### config.mk
export PLATFORM = asap7
export DESIGN_NAME = uart_rx_fifo_flat
export DESIGN_NICKNAME = d
export VERILOG_FILES = /design/src/rtl/uart_pkg.sv /design/src/rtl/uart_rx_fifo_if.sv /design/src/rtl/uart_fifo_mem.sv /design/src/rtl/uart_rx_fifo.sv /design/src/flat_wrapper.sv
export SDC_FILE = /design/constraint.sdc
export NUM_CORES = 1
export LEC_CHECK = 0
export ABC_AREA = 0
export BUFFER_PORTS_ARGS = -buffer_cell BUFx3_ASAP7_75t_R
export CAP_MARGIN = 10
export CORE_UTILIZATION = 60
export CORNER = TC
export DETAILED_ROUTE_END_ITERATION = 10
export PLACE_DENSITY = 0.8
export SYNTH_ARGS = -nofsm -noshare
export SYNTH_HDL_FRONTEND = slang
export SYNTH_SLANG_ARGS = --single-unit
### constraint.sdc
# times in ps, capacitances in fF
create_clock -name clk -period 1160 [get_ports clk]
set_clock_uncertainty 10 [all_clocks]
set_input_delay 58 -clock clk [delete_from_list [all_inputs] [get_ports clk]]
set_output_delay 58 -clock clk [all_outputs]
set_load 10 [all_outputs]
### src/rtl/uart_pkg.sv
// -----------------------------------------------------------------------------
// uart_pkg
// Shared UART types and default sizing constants, imported by the RX FIFO
// and reusable by a future TX FIFO.
//   uart_byte_t          : one UART data byte
//   UART_FIFO_DEPTH_DEF  : default FIFO depth (entries)
//   UART_FIFO_AFULL_DEF  : default almost-full threshold (entries)
// -----------------------------------------------------------------------------
package uart_pkg;

    typedef logic [7:0] uart_byte_t;

    localparam int UART_FIFO_DEPTH_DEF = 16;
    localparam int UART_FIFO_AFULL_DEF = 12;

endpackage : uart_pkg

### src/rtl/uart_rx_fifo_if.sv
// -----------------------------------------------------------------------------
// uart_rx_fifo_if
// Write/read handshake bundle between the UART receiver, the RX FIFO and
// the host-side consumer.
//   wr_data, wr_en : byte and strobe from the receiver
//   full, afull    : flow-control status back to the receiver
//   rd_en          : consumer read request
//   rd_data, empty : head byte and empty status to the consumer
// Modports:
//   master : the receiver/consumer side (drives strobes, sees status)
//   slave  : the FIFO side
// -----------------------------------------------------------------------------
interface uart_rx_fifo_if;
    import uart_pkg::*;

    uart_byte_t wr_data;
    logic       wr_en;
    logic       full;
    logic       afull;
    logic       rd_en;
    uart_byte_t rd_data;
    logic       empty;

    modport master (
        output wr_data, wr_en, rd_en,
        input  full, afull, rd_data, empty
    );

    modport slave (
        input  wr_data, wr_en, rd_en,
        output full, afull, rd_data, empty
    );

endinterface : uart_rx_fifo_if

### src/rtl/uart_fifo_mem.sv
// -----------------------------------------------------------------------------
// uart_fifo_mem
// Simple dual-port byte array: one synchronous write port, one asynchronous
// read port. Holds no pointer or flag logic so it can back either UART FIFO.
//   clk   : write clock
//   we    : write enable
//   waddr : write address
//   wdata : write byte
//   raddr : read address
//   rdata : byte at raddr (combinational)
// -----------------------------------------------------------------------------
module uart_fifo_mem
    import uart_pkg::*;
#(
    parameter  int DEPTH = UART_FIFO_DEPTH_DEF,
    localparam int AW    = $clog2(DEPTH)
) (
    input  logic          clk,
    input  logic          we,
    input  logic [AW-1:0] waddr,
    input  uart_byte_t    wdata,
    input  logic [AW-1:0] raddr,
    output uart_byte_t    rdata
);

    uart_byte_t mem [DEPTH];

    // NOTE: the array has no reset; only the pointers and level decide which
    // entries are valid, and leaving it unreset lets it map onto plain RAM.
    always_ff @(posedge clk) begin
        if (we) begin
            mem[waddr] <= wdata;
        end
    end

    assign rdata = mem[raddr];

endmodule : uart_fifo_mem

### src/rtl/uart_rx_fifo.sv
// -----------------------------------------------------------------------------
// uart_rx_fifo
// Byte buffer between the UART receiver and the host-side consumer. Bytes are
// presented in arrival order; occupancy, almost-full and sticky
// overflow/underflow status are reported for flow control and debug.
//
// Ports:
//   clk, rst_n : clock, asynchronous active-low reset
//   bus        : uart_rx_fifo_if.slave (wr_data/wr_en/full/afull,
//                rd_en/rd_data/empty)
//   level      : current occupancy, 0..DEPTH
//   ovf        : sticky, write seen while full
//   udf        : sticky, read seen while empty
//   err_clr    : synchronous clear of ovf and udf (a same-cycle set wins)
//
// Configuration macro UART_RX_FIFO_FWFT_EN:
//   undefined : rd_data is registered and updates on an accepted read
//   defined   : first-word-fall-through, rd_data shows the head byte
//               combinationally (0x00 while empty)
// -----------------------------------------------------------------------------
module uart_rx_fifo
    import uart_pkg::*;
#(
    parameter  int DEPTH    = UART_FIFO_DEPTH_DEF,
    parameter  int AFULL_TH = UART_FIFO_AFULL_DEF,
    localparam int AW       = $clog2(DEPTH),
    localparam int LW       = AW + 1
) (
    input  logic          clk,
    input  logic          rst_n,
    uart_rx_fifo_if.slave bus,
    output logic [LW-1:0] level,
    output logic          ovf,
    output logic          udf,
    input  logic          err_clr
);

    localparam logic [LW-1:0] FULL_LVL  = LW'(DEPTH);
    localparam logic [LW-1:0] AFULL_LVL = LW'(AFULL_TH);

    logic [AW-1:0] wr_ptr;
    logic [AW-1:0] rd_ptr;
    logic [LW-1:0] level_nxt;
    logic          full;
    logic          empty;
    logic          wr_ok;
    logic          rd_ok;
    uart_byte_t    head;

    // Status comes only from the registered level, so a same-cycle read never
    // makes room for a write and a same-cycle write never feeds a read.
    assign full  = (level == FULL_LVL);
    assign empty = (level == '0);
    assign wr_ok = bus.wr_en && !full;
    assign rd_ok = bus.rd_en && !empty;

    assign bus.full  = full;
    assign bus.empty = empty;
    assign bus.afull = (level >= AFULL_LVL);

    uart_fifo_mem #(.DEPTH(DEPTH)) u_mem (
        .clk   (clk),
        .we    (wr_ok),
        .waddr (wr_ptr),
        .wdata (bus.wr_data),
        .raddr (rd_ptr),
        .rdata (head)
    );

    // NOTE: every combinational output gets a default before the case so no
    // path leaves it unassigned and no latch is inferred.
    always_comb begin
        level_nxt = level;
        unique case ({wr_ok, rd_ok})
            2'b10:   level_nxt = level + LW'(1);
            2'b01:   level_nxt = level - LW'(1);
            default: level_nxt = level;
        endcase
    end

    // NOTE: sequential state uses non-blocking assignments so every register
    // samples the pre-edge values regardless of statement order.
    always_ff @(posedge clk or negedge rst_n) begin
        if (!rst_n) begin
            wr_ptr <= '0;
            rd_ptr <= '0;
            level  <= '0;
            ovf    <= 1'b0;
            udf    <= 1'b0;
        end else begin
            if (wr_ok) wr_ptr <= wr_ptr + AW'(1);
            if (rd_ok) rd_ptr <= rd_ptr + AW'(1);
            level <= level_nxt;
            // Set term is OR-ed last so a new event outranks err_clr.
            ovf <= (ovf && !err_clr) || (bus.wr_en && full);
            udf <= (udf && !err_clr) || (bus.rd_en && empty);
        end
    end

`ifdef UART_RX_FIFO_FWFT_EN
    assign bus.rd_data = empty ? '0 : head;
`else
    uart_byte_t rd_data_q;

    always_ff @(posedge clk or negedge rst_n) begin
        if (!rst_n) begin
            rd_data_q <= '0;
        end else if (rd_ok) begin
            rd_data_q <= head;
        end
    end

    assign bus.rd_data = rd_data_q;
`endif

endmodule : uart_rx_fifo

### src/flat_wrapper.sv
// flat-port wrapper written by rule: the top's interface ports become plain ports
module uart_rx_fifo_flat import uart_pkg::*;
#(
    parameter  int DEPTH    = UART_FIFO_DEPTH_DEF,
    parameter  int AFULL_TH = UART_FIFO_AFULL_DEF,
    localparam int AW       = $clog2(DEPTH),
    localparam int LW       = AW + 1
)
  (clk, rst_n, level, ovf, udf, err_clr, bus_wr_data, bus_wr_en, bus_rd_en, bus_full, bus_afull, bus_rd_data, bus_empty);
  uart_rx_fifo_if bus_i ();
  input  logic clk;
  input  logic rst_n;
  output logic [LW-1:0] level;
  output logic ovf;
  output logic udf;
  input  logic err_clr;
  input wire logic [$bits(bus_i.wr_data)-1:0] bus_wr_data;
  input wire logic [$bits(bus_i.wr_en)-1:0] bus_wr_en;
  input wire logic [$bits(bus_i.rd_en)-1:0] bus_rd_en;
  output wire logic [$bits(bus_i.full)-1:0] bus_full;
  output wire logic [$bits(bus_i.afull)-1:0] bus_afull;
  output wire logic [$bits(bus_i.rd_data)-1:0] bus_rd_data;
  output wire logic [$bits(bus_i.empty)-1:0] bus_empty;
  assign bus_i.wr_data = bus_wr_data;
  assign bus_i.wr_en = bus_wr_en;
  assign bus_i.rd_en = bus_rd_en;
  assign bus_full = bus_i.full;
  assign bus_afull = bus_i.afull;
  assign bus_rd_data = bus_i.rd_data;
  assign bus_empty = bus_i.empty;
  uart_rx_fifo #(.DEPTH(DEPTH), .AFULL_TH(AFULL_TH)) u_core (.clk(clk), .rst_n(rst_n), .bus(bus_i), .level(level), .ovf(ovf), .udf(udf), .err_clr(err_clr));
endmodule
### Word level (Yosys, flattened, before mapping)

Memory sizes are Yosys's and may differ from the RTL's. A register that Yosys moved wholly into a read port is not among the register bits.
Index checks and enable logic that the tools add are counted.

* register bits: 15
* RAM bits: 128
* bits of input ports: 13
* output and inout port bits: 18
* word-level logic and storage cells: 31
* memories kept: 1

* add/sub/neg operators: 4
* magnitude comparators: 1
* eq/ne operators: 3
* multiplexer cells: 3
* reduce and logical (&&, ||, !) cells: 14

Memories
* u_core.u_mem.mem: words 16, width 8, rd ports 1, clocked after memory_dff 1, write ports 1, RTL line uart_fifo_mem.sv:26 `uart_byte_t mem [DEPTH];`

Operators with widths (number)
* 5-bit one-hot mux with 2 select lines: 1
* 4-bit by 1-bit adder with 4-bit output (second input constant): 2
* 1-bit logical AND: 6
* 5-bit by 1-bit adder with 5-bit output (second input constant): 1
* 5-bit == test (second input constant): 1
* 5-bit by 4-bit >= comparator with 1-bit output (second input constant): 1
* 5-bit zero test: 1
* 5-bit by 1-bit subtractor with 5-bit output (second input constant): 1
* 1-bit zero test: 4
* 2-bit by 1-bit == test with 1-bit output (second input constant): 1
* 2-bit == test (second input constant): 1
* 1-bit logical OR: 2
* 1-bit 2-to-1 mux: 2
* 2-bit nonzero test: 1

### Longest topological paths before layout

Gate-level depths: netlist of the first run.

* depth in word-level cells: 5
* gate-level depth with buffers: 12

### Modules after synthesis

Synthesis of the first run repeated with hierarchy kept, for this count alone.

* cells, all modules: 812
* area total of the unflattened synthesis: 107.834 um2

By module, submodules not included
* uart_fifo_mem: times used 1, cells each 694, area an instance 90.454 um2
* uart_rx_fifo: times used 1, cells each 118, area an instance 17.379 um2

### Least setup slack after synthesis of the first run

No wires, ideal clock.

* path type: reg2reg
* start: reg u_core.level[4]
* end: reg u_core.level[3]
* setup time: 19.9 ps
* data arrival time: 424.9 ps
* data required time: 1130.1 ps
* path slack: 705.2 ps
* cell stages (with the launch flop): 12
* path buffers: 1
* cells stage by stage: DFFASRHQNx1 > AND5x2 > NOR2x1 > OA21x2 > BUFx2 > FAx1 > INVx1 > FAx1 > AND4x2 > NOR2x1 > OA211x2 > XNOR2x2

* cells in the longest elaborated chain, start to end: 5
* elaborated cells between the ends (all ways): 10

Ends and longest elaborated chain
* start: declaration: RTL line uart_rx_fifo.sv:32 `output logic [LW-1:0] level,`
* start signal: assignment: RTL line uart_rx_fifo.sv:93 `level <= level_nxt;`
* 5-bit zero test *: RTL line uart_rx_fifo.sv:53 `assign empty = (level == '0);`
* net bus_empty: RTL line flat_wrapper.sv:23 `output wire logic [$bits(bus_i.empty)-1:0] bus_empty;`
* 1-bit zero test *: RTL line uart_rx_fifo.sv:55 `assign rd_ok = bus.rd_en && !empty;`
* 1-bit logical AND *: RTL line uart_rx_fifo.sv:55
* 2-bit by 1-bit == test with 1-bit output / 2-bit == test (equally long branches): RTL line uart_rx_fifo.sv:74 `unique case ({wr_ok, rd_ok})`
* 5-bit one-hot mux with 2 select lines / 2-bit nonzero test (equally long branches)

Mark *: on every way through the listed nets, which the timed path passes. The rest lies on a longest branch.
A chain may end at the register's enable or synchronous reset.

### Worst setup path after layout of the first run

* start: reg u_core.level[4]
* end: reg u_core.level[3]

* cells in the longest elaborated chain, start to end: 5
* elaborated cells between the ends (all ways): 10

Ends and longest elaborated chain (RTL line)
* 5-bit == test / 5-bit zero test (equally long branches): uart_rx_fifo.sv:52, uart_rx_fifo.sv:53
* 1-bit zero test, on equally long branches: uart_rx_fifo.sv:54, uart_rx_fifo.sv:55
* 1-bit logical AND, on equally long branches: uart_rx_fifo.sv:54, uart_rx_fifo.sv:55
* 2-bit by 1-bit == test with 1-bit output / 2-bit == test (equally long branches): uart_rx_fifo.sv:74
* 5-bit one-hot mux with 2 select lines / 2-bit nonzero test (equally long branches)

Parallel ways exist; a longest one is shown, timed or not.

==> results.py, run 1 <==
metrics = {
    "status": {
        "result_of_the_run": "complete, no violations",
    },
    "critical_path": {
        "critPathRequiredTime_ps": 1215,
        "regToRegStartpoint": "u_core.level[4]",
        "r2r-end": "u_core.level[3]",
        "setup.worst_path.end_class": "flop",
        "worstRegToRegCells": 11,
        "setup.reg_to_reg.worst_slack_ps": 724,
        "start_kind": "flop",
        "path_class": "flop to flop",
        "crit_arrival_ps": 490,
        "critPathMaxFanout": 6,
        "setup.worst_path.end": "u_core.level[3]",
        "worstSetupStartpoint": "u_core.level[4]",
    },
    "timing": {
        "final-hold-violation-count": 0,
        "fmax_mhz": 2300,
        "final-max-slew-violation-count": 0,
        "slew_headroom_pct": 26.3,
        "final-setup-viol-count": 0,
        "fin_crit_sh_pct": 37.6,
        "layout_min_cycle_time_ps": 436,
        "unrepaired_setup_endpoints_after_global_routing": "no",
        "totalNegativeSetupSlack_ps": 0,
        "timing_worst_slew_pin_value_ps": 236,
    },
    "floorplanning": {
        "placeableCoreArea_sq_um": 169,
        "fp.dieArea_sq_um": 227,
        "dieWidth_um": 15.1,
        "rows": 48,
        "ios": 31,
        "initial_utilization_pct": 60.9,
        "vertical_die_dimension_um": 15.1,
    },
    "cells_and_area": {
        "layout.cells.most_common_list": "169 x AO21x1, 129 x NOR2x1, 128 x DFFHQNx1",
        "area_delta_synth_final_pct": 6.55,
        "commonest_non_fill_non_tap_cell_in_the_layout": "AO21x1",
        "antenna_cells_inserted": 0,
        "nets": 777,
        "layout-drive-gt1-share_pct": 26.5,
    },
    "route": {
        "drt_first_pass_iters": 4,
        "totalWireLength_um": 1890,
        "vias_per_cell": 7.72,
        "detailroute.via_count": 6725,
        "drt_iter0_drc": 200,
        "route.antenna.remaining_nets": 0,
        "drc_viols": 0,
        "wl_per_cell_um": 2.17,
    },
    "hold_path": {
        "timing.hold.worst_path_depth": 2,
        "holdCritPathClass": "input pin to flop",
    },
    "synth": {
        "syn_area_per_cell_sq_um": 0.138,
        "seq_area_frac_synth_pct": 44.8,
        "synth.ff_latch_count": 151,
        "synthCells": 742,
        "synth.yosys.warnings": 1,
        "synthDistinctLibCells": 34,
        "post_synth_instance_area_sq_um": 103,
    },
    "pwr": {
        "share_clk_of_total_power_pct": 15.7,
        "p_leak_uw": 0.0812,
        "totalPowerFinal_uw": 899,
        "swShare_pct": 34.4,
        "cell_internal_pwr_uw": 589,
        "net-switching-power_uw": 310,
        "power_frac_seq_pct": 40.7,
        "cellPowerDensity_nw_per_um2": 8220,
        "peakVddDrop_mv": 1.99,
        "combinationalPowerShare_pct": 43.7,
    },
    "clock_network": {
        "tritoncts": "built",
        "number_of_buffers_added_for_setup_after_cts": 0,
        "numClockSinks": 151,
        "worstSkewPairLatency_ps": 87,
        "cts.reportedPaths.clkPinSlew_ps": 16,
        "clockRootBuffer": "BUFx4",
        "cts_htree_levels": 4,
        "clk_path_buf_depth": 2,
        "cts_repair_resize_count": 0,
        "cts-buffers-inserted": 17,
    },
    "placement": {
        "place.port_buffers": 30,
        "hpwlAfterDp_um": 1230,
        "weighted_congestion_at_the_end_of_routability_driven_global_placement": 0.569,
    },
    "run": {
        "number_of_maximum_capacitance_constraint_violations": 0,
    },
    "global_route": {
        "grt_first_pass_wirelength_um": 3010,
        "track_usage_pct": 10.4,
        "grt_start_max_net_pins": 68,
        "number_of_global_route_vias_before_repair": 5980,
        "globalRouteOverflowTotal": 0,
    },
}
[through the flow]
step | cell area, sq um | hold WS [ps] | instances | util (%) | worst slack, ps
after floorplan | 104 | 26.8 | 764 | - | 705
after global placement | 104 | 54.8 | 830 | 61.4 | 747
after detailed placement | 104 | 54.8 | 830 | 61.4 | 733
after CTS | 109 | 1.60 | 867 | 64.7 | 728
after global routing | 109 | 0.223 | 871 | 64.9 | 714
final | 109 | 2.36 | 871 | 64.9 | 724
[cells in the mapped netlist, drive strengths merged]
master,instances,area (sq um)
XNOR2,8,1.28
DFFASRHQN,23,8.72
OA21,13,1.33
AO221,32,4.67
OR4,1,0.117
OR2,2,0.175
AND3,4,0.350
TIEHI,1,0.0437
INV,29,1.34
OAI21,1,0.117
OAI22,8,1.17
AND5,9,2.45
NOR2,129,11.3
OR5,1,0.117
AND2,70,6.18
FA,2,0.408
AOI211,1,0.175
DFFHQN,128,37.3
NAND2,9,0.787
AND4,7,0.758
BUF,61,5.55
OR3,2,0.175
AOI21,4,0.467
OA211,1,0.117
AO32,2,0.233
AO21,194,17.3
[power by group through the flow]
| stage | Sequential (uW) | Clock [uW] | Combinational [uW] |
|---|---|---|---|
| floorplan | 355 | 0 | 366 |
| global placement | 368 | 0 | 384 |
| detailed placement | 370 | 0 | 388 |
| CTS | 366 | 141 | 391 |
| global route | 371 | 146 | 409 |
| finish | 366 | 141 | 393 |
[per-layer routing]
| metal | vias to the layer above | track usage [%] | wire [um] |
|---|---|---|---|
| M1 | 2545 | - | - |
| M2 | 3679 | 24.7 | 686 |
| M3 | 469 | 20.9 | 958 |
| M4 | 32 | 2.85 | 222 |
| M5 | 0 | 2.05 | 25 |
| M6 | 0 | 0 | 0 |
| M7 | - | 0 | 0 |
[repair_timing]
action,CTS,global route
hold endpoints to repair,25,11
setup endpoints to repair,0,0
hold buffers,5,4
[worst min-delay path by stage]
stage,startpoint,slack [ps],to
floorplan,rst_n,27,u_core.bus.rd_data[0]
detailed placement,u_core.u_mem.mem[9][6],55,u_core.u_mem.mem[9][6]
finish,bus_wr_data[6],2,u_core.u_mem.mem[12][6]
CTS,bus_wr_data[7],2,u_core.u_mem.mem[2][7]
global route,bus_wr_data[6],0.2,u_core.u_mem.mem[12][6]
global placement,u_core.u_mem.mem[9][6],55,u_core.u_mem.mem[9][6]
[cells by family after synthesis]
logic type      share of synthesized area [%]
fa+ha+maj                               0.398
simple gates                             21.8
other cells                            0.0426
buf+inv                                  6.72
flops                                    44.8
xor+xnor                                 1.25
compound gates                           24.9
[area by class of cell]
cell class	instances	area [sq um]
fill	829	59.3
timing repair buffer	40	3.37
clock inverter	5	0.394
tie	23	1.01
inverter	29	1.36
sequential	151	46.0
multi-input combinational	500	49.7
tap	96	2.80
clock buffer	27	4.74
[critical path, stage by stage (launching register included)]
cell,delay (ps)
DFFASRHQNx1,90
AND5x2,42
NOR2x1,15
OA21x2,37
FAx1,29
INVx1,24
FAx1,30
INVx1,20
AND4x2,37
NOR2x1,12
OA211x2,38
XNOR2x2,29
[state kept, by name, summed over array words and instances, names as in the netlist]
| name | flops |
|---|---|
| u_core.udf | 1 |
| u_core.ovf | 1 |
| u_core.wr_ptr | 4 |
| u_core.level | 5 |
| u_core.rd_ptr | 4 |
| u_core.bus.rd_data | 8 |
| u_core.u_mem.mem | 128 |
No activity file was read; power rests on OpenSTA's default activity.
==> inputs of run 2 (changes only) <==
ABC_AREA = 1   (was 0)
clock period = 450 ps   (was 1160 ps; I/O delays follow)
==> run 2 against run 1 <==
Via count increased by 14%. Critical path type unchanged. First-iteration DRC count decreased by 53%. Final cell count increased by 24%.
==> results.py, run 2 <==
metrics = {
    "floorplanning": {
        "initial_utilization_pct": 61.0,
        "placeableCoreArea_sq_um": 191,
        "dieWidth_um": 15.9,
        "vertical_die_dimension_um": 15.9,
        "ios": 31,
        "rows": 51,
        "fp.dieArea_sq_um": 254,
    },
    "critical_path": {
        "critPathMaxFanout": 25,
        "critical_path.cell_chain": "NAND2x1 > NOR2x1 > AOI21x1 > BUFx3 > NAND3x2 > INVx2 > NAND2x2 > OAI21x1",
        "critical_path.n_buffers_inverters": 2,
        "regToRegStartpoint": "u_core.level[3]",
        "worstSetupStartpoint": "u_core.level[3]",
        "critPathSlowestCell": "DFFASRHQNx1",
        "crit_arrival_ps": 443,
        "start_kind": "flop",
        "max_stage_delay_ps": 79,
        "path_class": "flop to flop",
        "critPathRequiredTime_ps": 503,
        "setup.worst_path.end_class": "flop",
        "family_of_cells_with_the_greatest_summed_delay_on_the_critical_path": "simple AND/OR/NAND/NOR gates",
    },
    "clock_network": {
        "cts_htree_levels": 4,
        "numClockSinks": 151,
        "worstSkewPairLatency_ps": 85,
        "cts.reportedPaths.clkPinSlew_ps": 17,
        "cts-buffers-inserted": 17,
        "cts_repair_resize_count": 0,
        "clockRootBuffer": "BUFx4",
        "tritoncts": "built",
        "clk_path_buf_depth": 2,
        "number_of_buffers_added_for_setup_after_cts": 0,
    },
    "cells_and_area": {
        "layout.cells.most_common_list": "203 x OAI21x1, 141 x INVx1, 128 x DFFHQNx1",
        "antenna_cells_inserted": 0,
        "fillers": 992,
        "layout-drive-gt1-share_pct": 21.1,
        "nets": 984,
        "area_delta_synth_final_pct": 9.61,
        "instances_no_fill": 1084,
        "register_area_sq_um": 46.0,
        "multi_input_comb_area_sq_um": 59.2,
        "commonest_non_fill_non_tap_cell_in_the_layout": "OAI21x1",
        "largest_register_ff_count": 128,
        "top_register": "u_core.u_mem.mem",
    },
    "route": {
        "vias_per_cell": 7.09,
        "detailroute.via_count": 7686,
        "drt_first_pass_iters": 4,
        "wl_per_cell_um": 1.99,
        "totalWireLength_um": 2160,
        "drt_iter0_drc": 95,
        "route.antenna.remaining_nets": 0,
        "drc_viols": 0,
    },
    "global_route": {
        "number_of_global_route_vias_before_repair": 6850,
        "grt_start_max_net_pins": 75,
        "globalRouteOverflowTotal": 0,
        "grt_first_pass_wirelength_um": 3460,
        "track_usage_pct": 10.9,
    },
    "pwr": {
        "cellPowerDensity_nw_per_um2": 19600,
        "p_leak_uw": 0.0967,
        "peakVddDrop_mv": 6.87,
    },
    "synth": {
        "synth.area.top_cells": "DFFHQNx1 32%, OAI21x1 20%, DFFASRHQNx1 7.5%, NAND2x1 7.2%, INVx1 5.3%",
        "synth.ff_latch_count": 151,
        "synth_commonest_cells": "203 x OAI21x1, 142 x INVx1, 128 x DFFHQNx1",
        "dominant_combinational_cell_family_by_area_after_synthesis": "compound AO/OA/AOI/OAI gates",
        "netlist.area_leader.share_pct": 32.0,
        "synth_top_area_cell": "DFFHQNx1",
        "yosys.cell_count.top_type": "OAI21x1",
        "synthDistinctLibCells": 30,
        "synthCells": 904,
        "synth.yosys.warnings": 1,
        "synth_compound_gate_area_share_pct": 35.3,
        "seq_area_frac_synth_pct": 39.5,
        "post_synth_instance_area_sq_um": 117,
        "synth_xor_xnor_area_share_pct": 1.37,
        "proportion_of_register_bits_with_asynchronous_set_or_reset_after_synthesis_pct": 15.2,
        "syn_area_per_cell_sq_um": 0.129,
        "yosys_most_used_dff": "DFFHQNx1",
        "synth-simple-area-share_pct": 13.7,
        "post_synth_fa_ha_maj_area_fraction_pct": 0.350,
    },
    "placement": {
        "place.port_buffers": 30,
        "preCtsSetupSlack_ps": 70.1,
        "numPlacedInstances": 1016,
        "weighted_congestion_at_the_end_of_routability_driven_global_placement": 0.564,
        "hpwlAfterDp_um": 1430,
    },
    "timing": {
        "final-setup-viol-count": 0,
        "totalNegativeSetupSlack_ps": 0,
        "fmax_mhz": 2560,
        "unrepaired_setup_endpoints_after_global_routing": "no",
        "layout_min_cycle_time_ps": 390,
        "slew_headroom_pct": 13.2,
        "worst_slack_ps": 59.7,
        "fin_crit_sh_pct": 86.7,
        "final-hold-violation-count": 0,
        "timing_worst_slew_pin_value_ps": 278,
        "final-max-slew-violation-count": 0,
    },
    "hold_path": {
        "holdCritPathClass": "input pin to async pin",
    },
    "status": {
        "result_of_the_run": "complete, no violations",
    },
    "run": {
        "number_of_maximum_capacitance_constraint_violations": 0,
    },
}
## run 2: kinds of logic after synthesis
group                      after synthesis
adders and majority gates                2
DFF                                    151
and+or+nand+nor                        162
xor gates and xnor gates                10
buffers and inverters                  203
other                                    1
AOI/OAI and AO/OA                      375
## run 2: worst paths after layout
path / endpoint / slack, ps / cells after the start
min: u_core.bus.rd_data[5] / 0.04 / 5
max reg2reg: u_core.u_mem.mem[14][4] / 60 / 8
min in group clk: u_core.u_mem.mem[7][6] / 3 / 5
max in group asynchronous: u_core.rd_ptr[3] / 396 / 5
max: u_core.u_mem.mem[14][4] / 60 / 8
min reg2reg: u_core.u_mem.mem[14][5] / 51 / 3
## run 2: layer usage
layer	wire, um	vias up	track usage (%)
M1	-	3013	-
M2	833	4236	27.4
M3	1070	417	21.4
M4	229	20	2.86
M5	21	0	1.56
M6	0	0	0
M7	0	-	0
## run 2: area by class of cell
| cell class | count | area share (%) |
|---|---|---|
| Inverter | 146 | 5.07 |
| Clock buffer | 28 | 4.09 |
| Clock inverter | 4 | 0.228 |
| Timing Repair Buffer | 81 | 5.22 |
| Tap cell | 102 | 2.33 |
| Sequential cell | 151 | 36.0 |
| Multi-Input combinational cell | 549 | 46.3 |
| Tie cell | 23 | 0.787 |
## run 2: per-stage QoR
step	total power [uW]	util, %	hold WS (ps)	area, sq um
floorplan	1980	-	-8.66	118
global placement	2100	62.6	20.7	120
detailed placement	2110	62.6	21.3	120
CTS	2500	66.8	0.232	128
global route	2590	66.9	0.754	128
finish	2500	66.9	0.0388	128
## run 2: what timing repair did
item | 4_1_cts | 5_1_grt
endpoints found under the hold margin | 53 | 3
hold buffers | 33 | 3
endpoints found under the setup margin | 0 | 0
## run 2: power breakdown
part	internal, uW	total, uW	switching (uW)	leakage [uW]
clock network	238	390	152	0.00796
logic	481	1280	802	0.0554
registers	731	831	99.4	0.0333
total	1450	2500	1050	0.0967
## run 2: worst register-to-register path, stage by stage (launching register included)
cell	delay [ps]
DFFASRHQNx1	79
NAND2x1	30
NOR2x1	27
AOI21x1	21
BUFx3	38
NAND3x2	58
INVx2	57
NAND2x2	31
OAI21x1	19
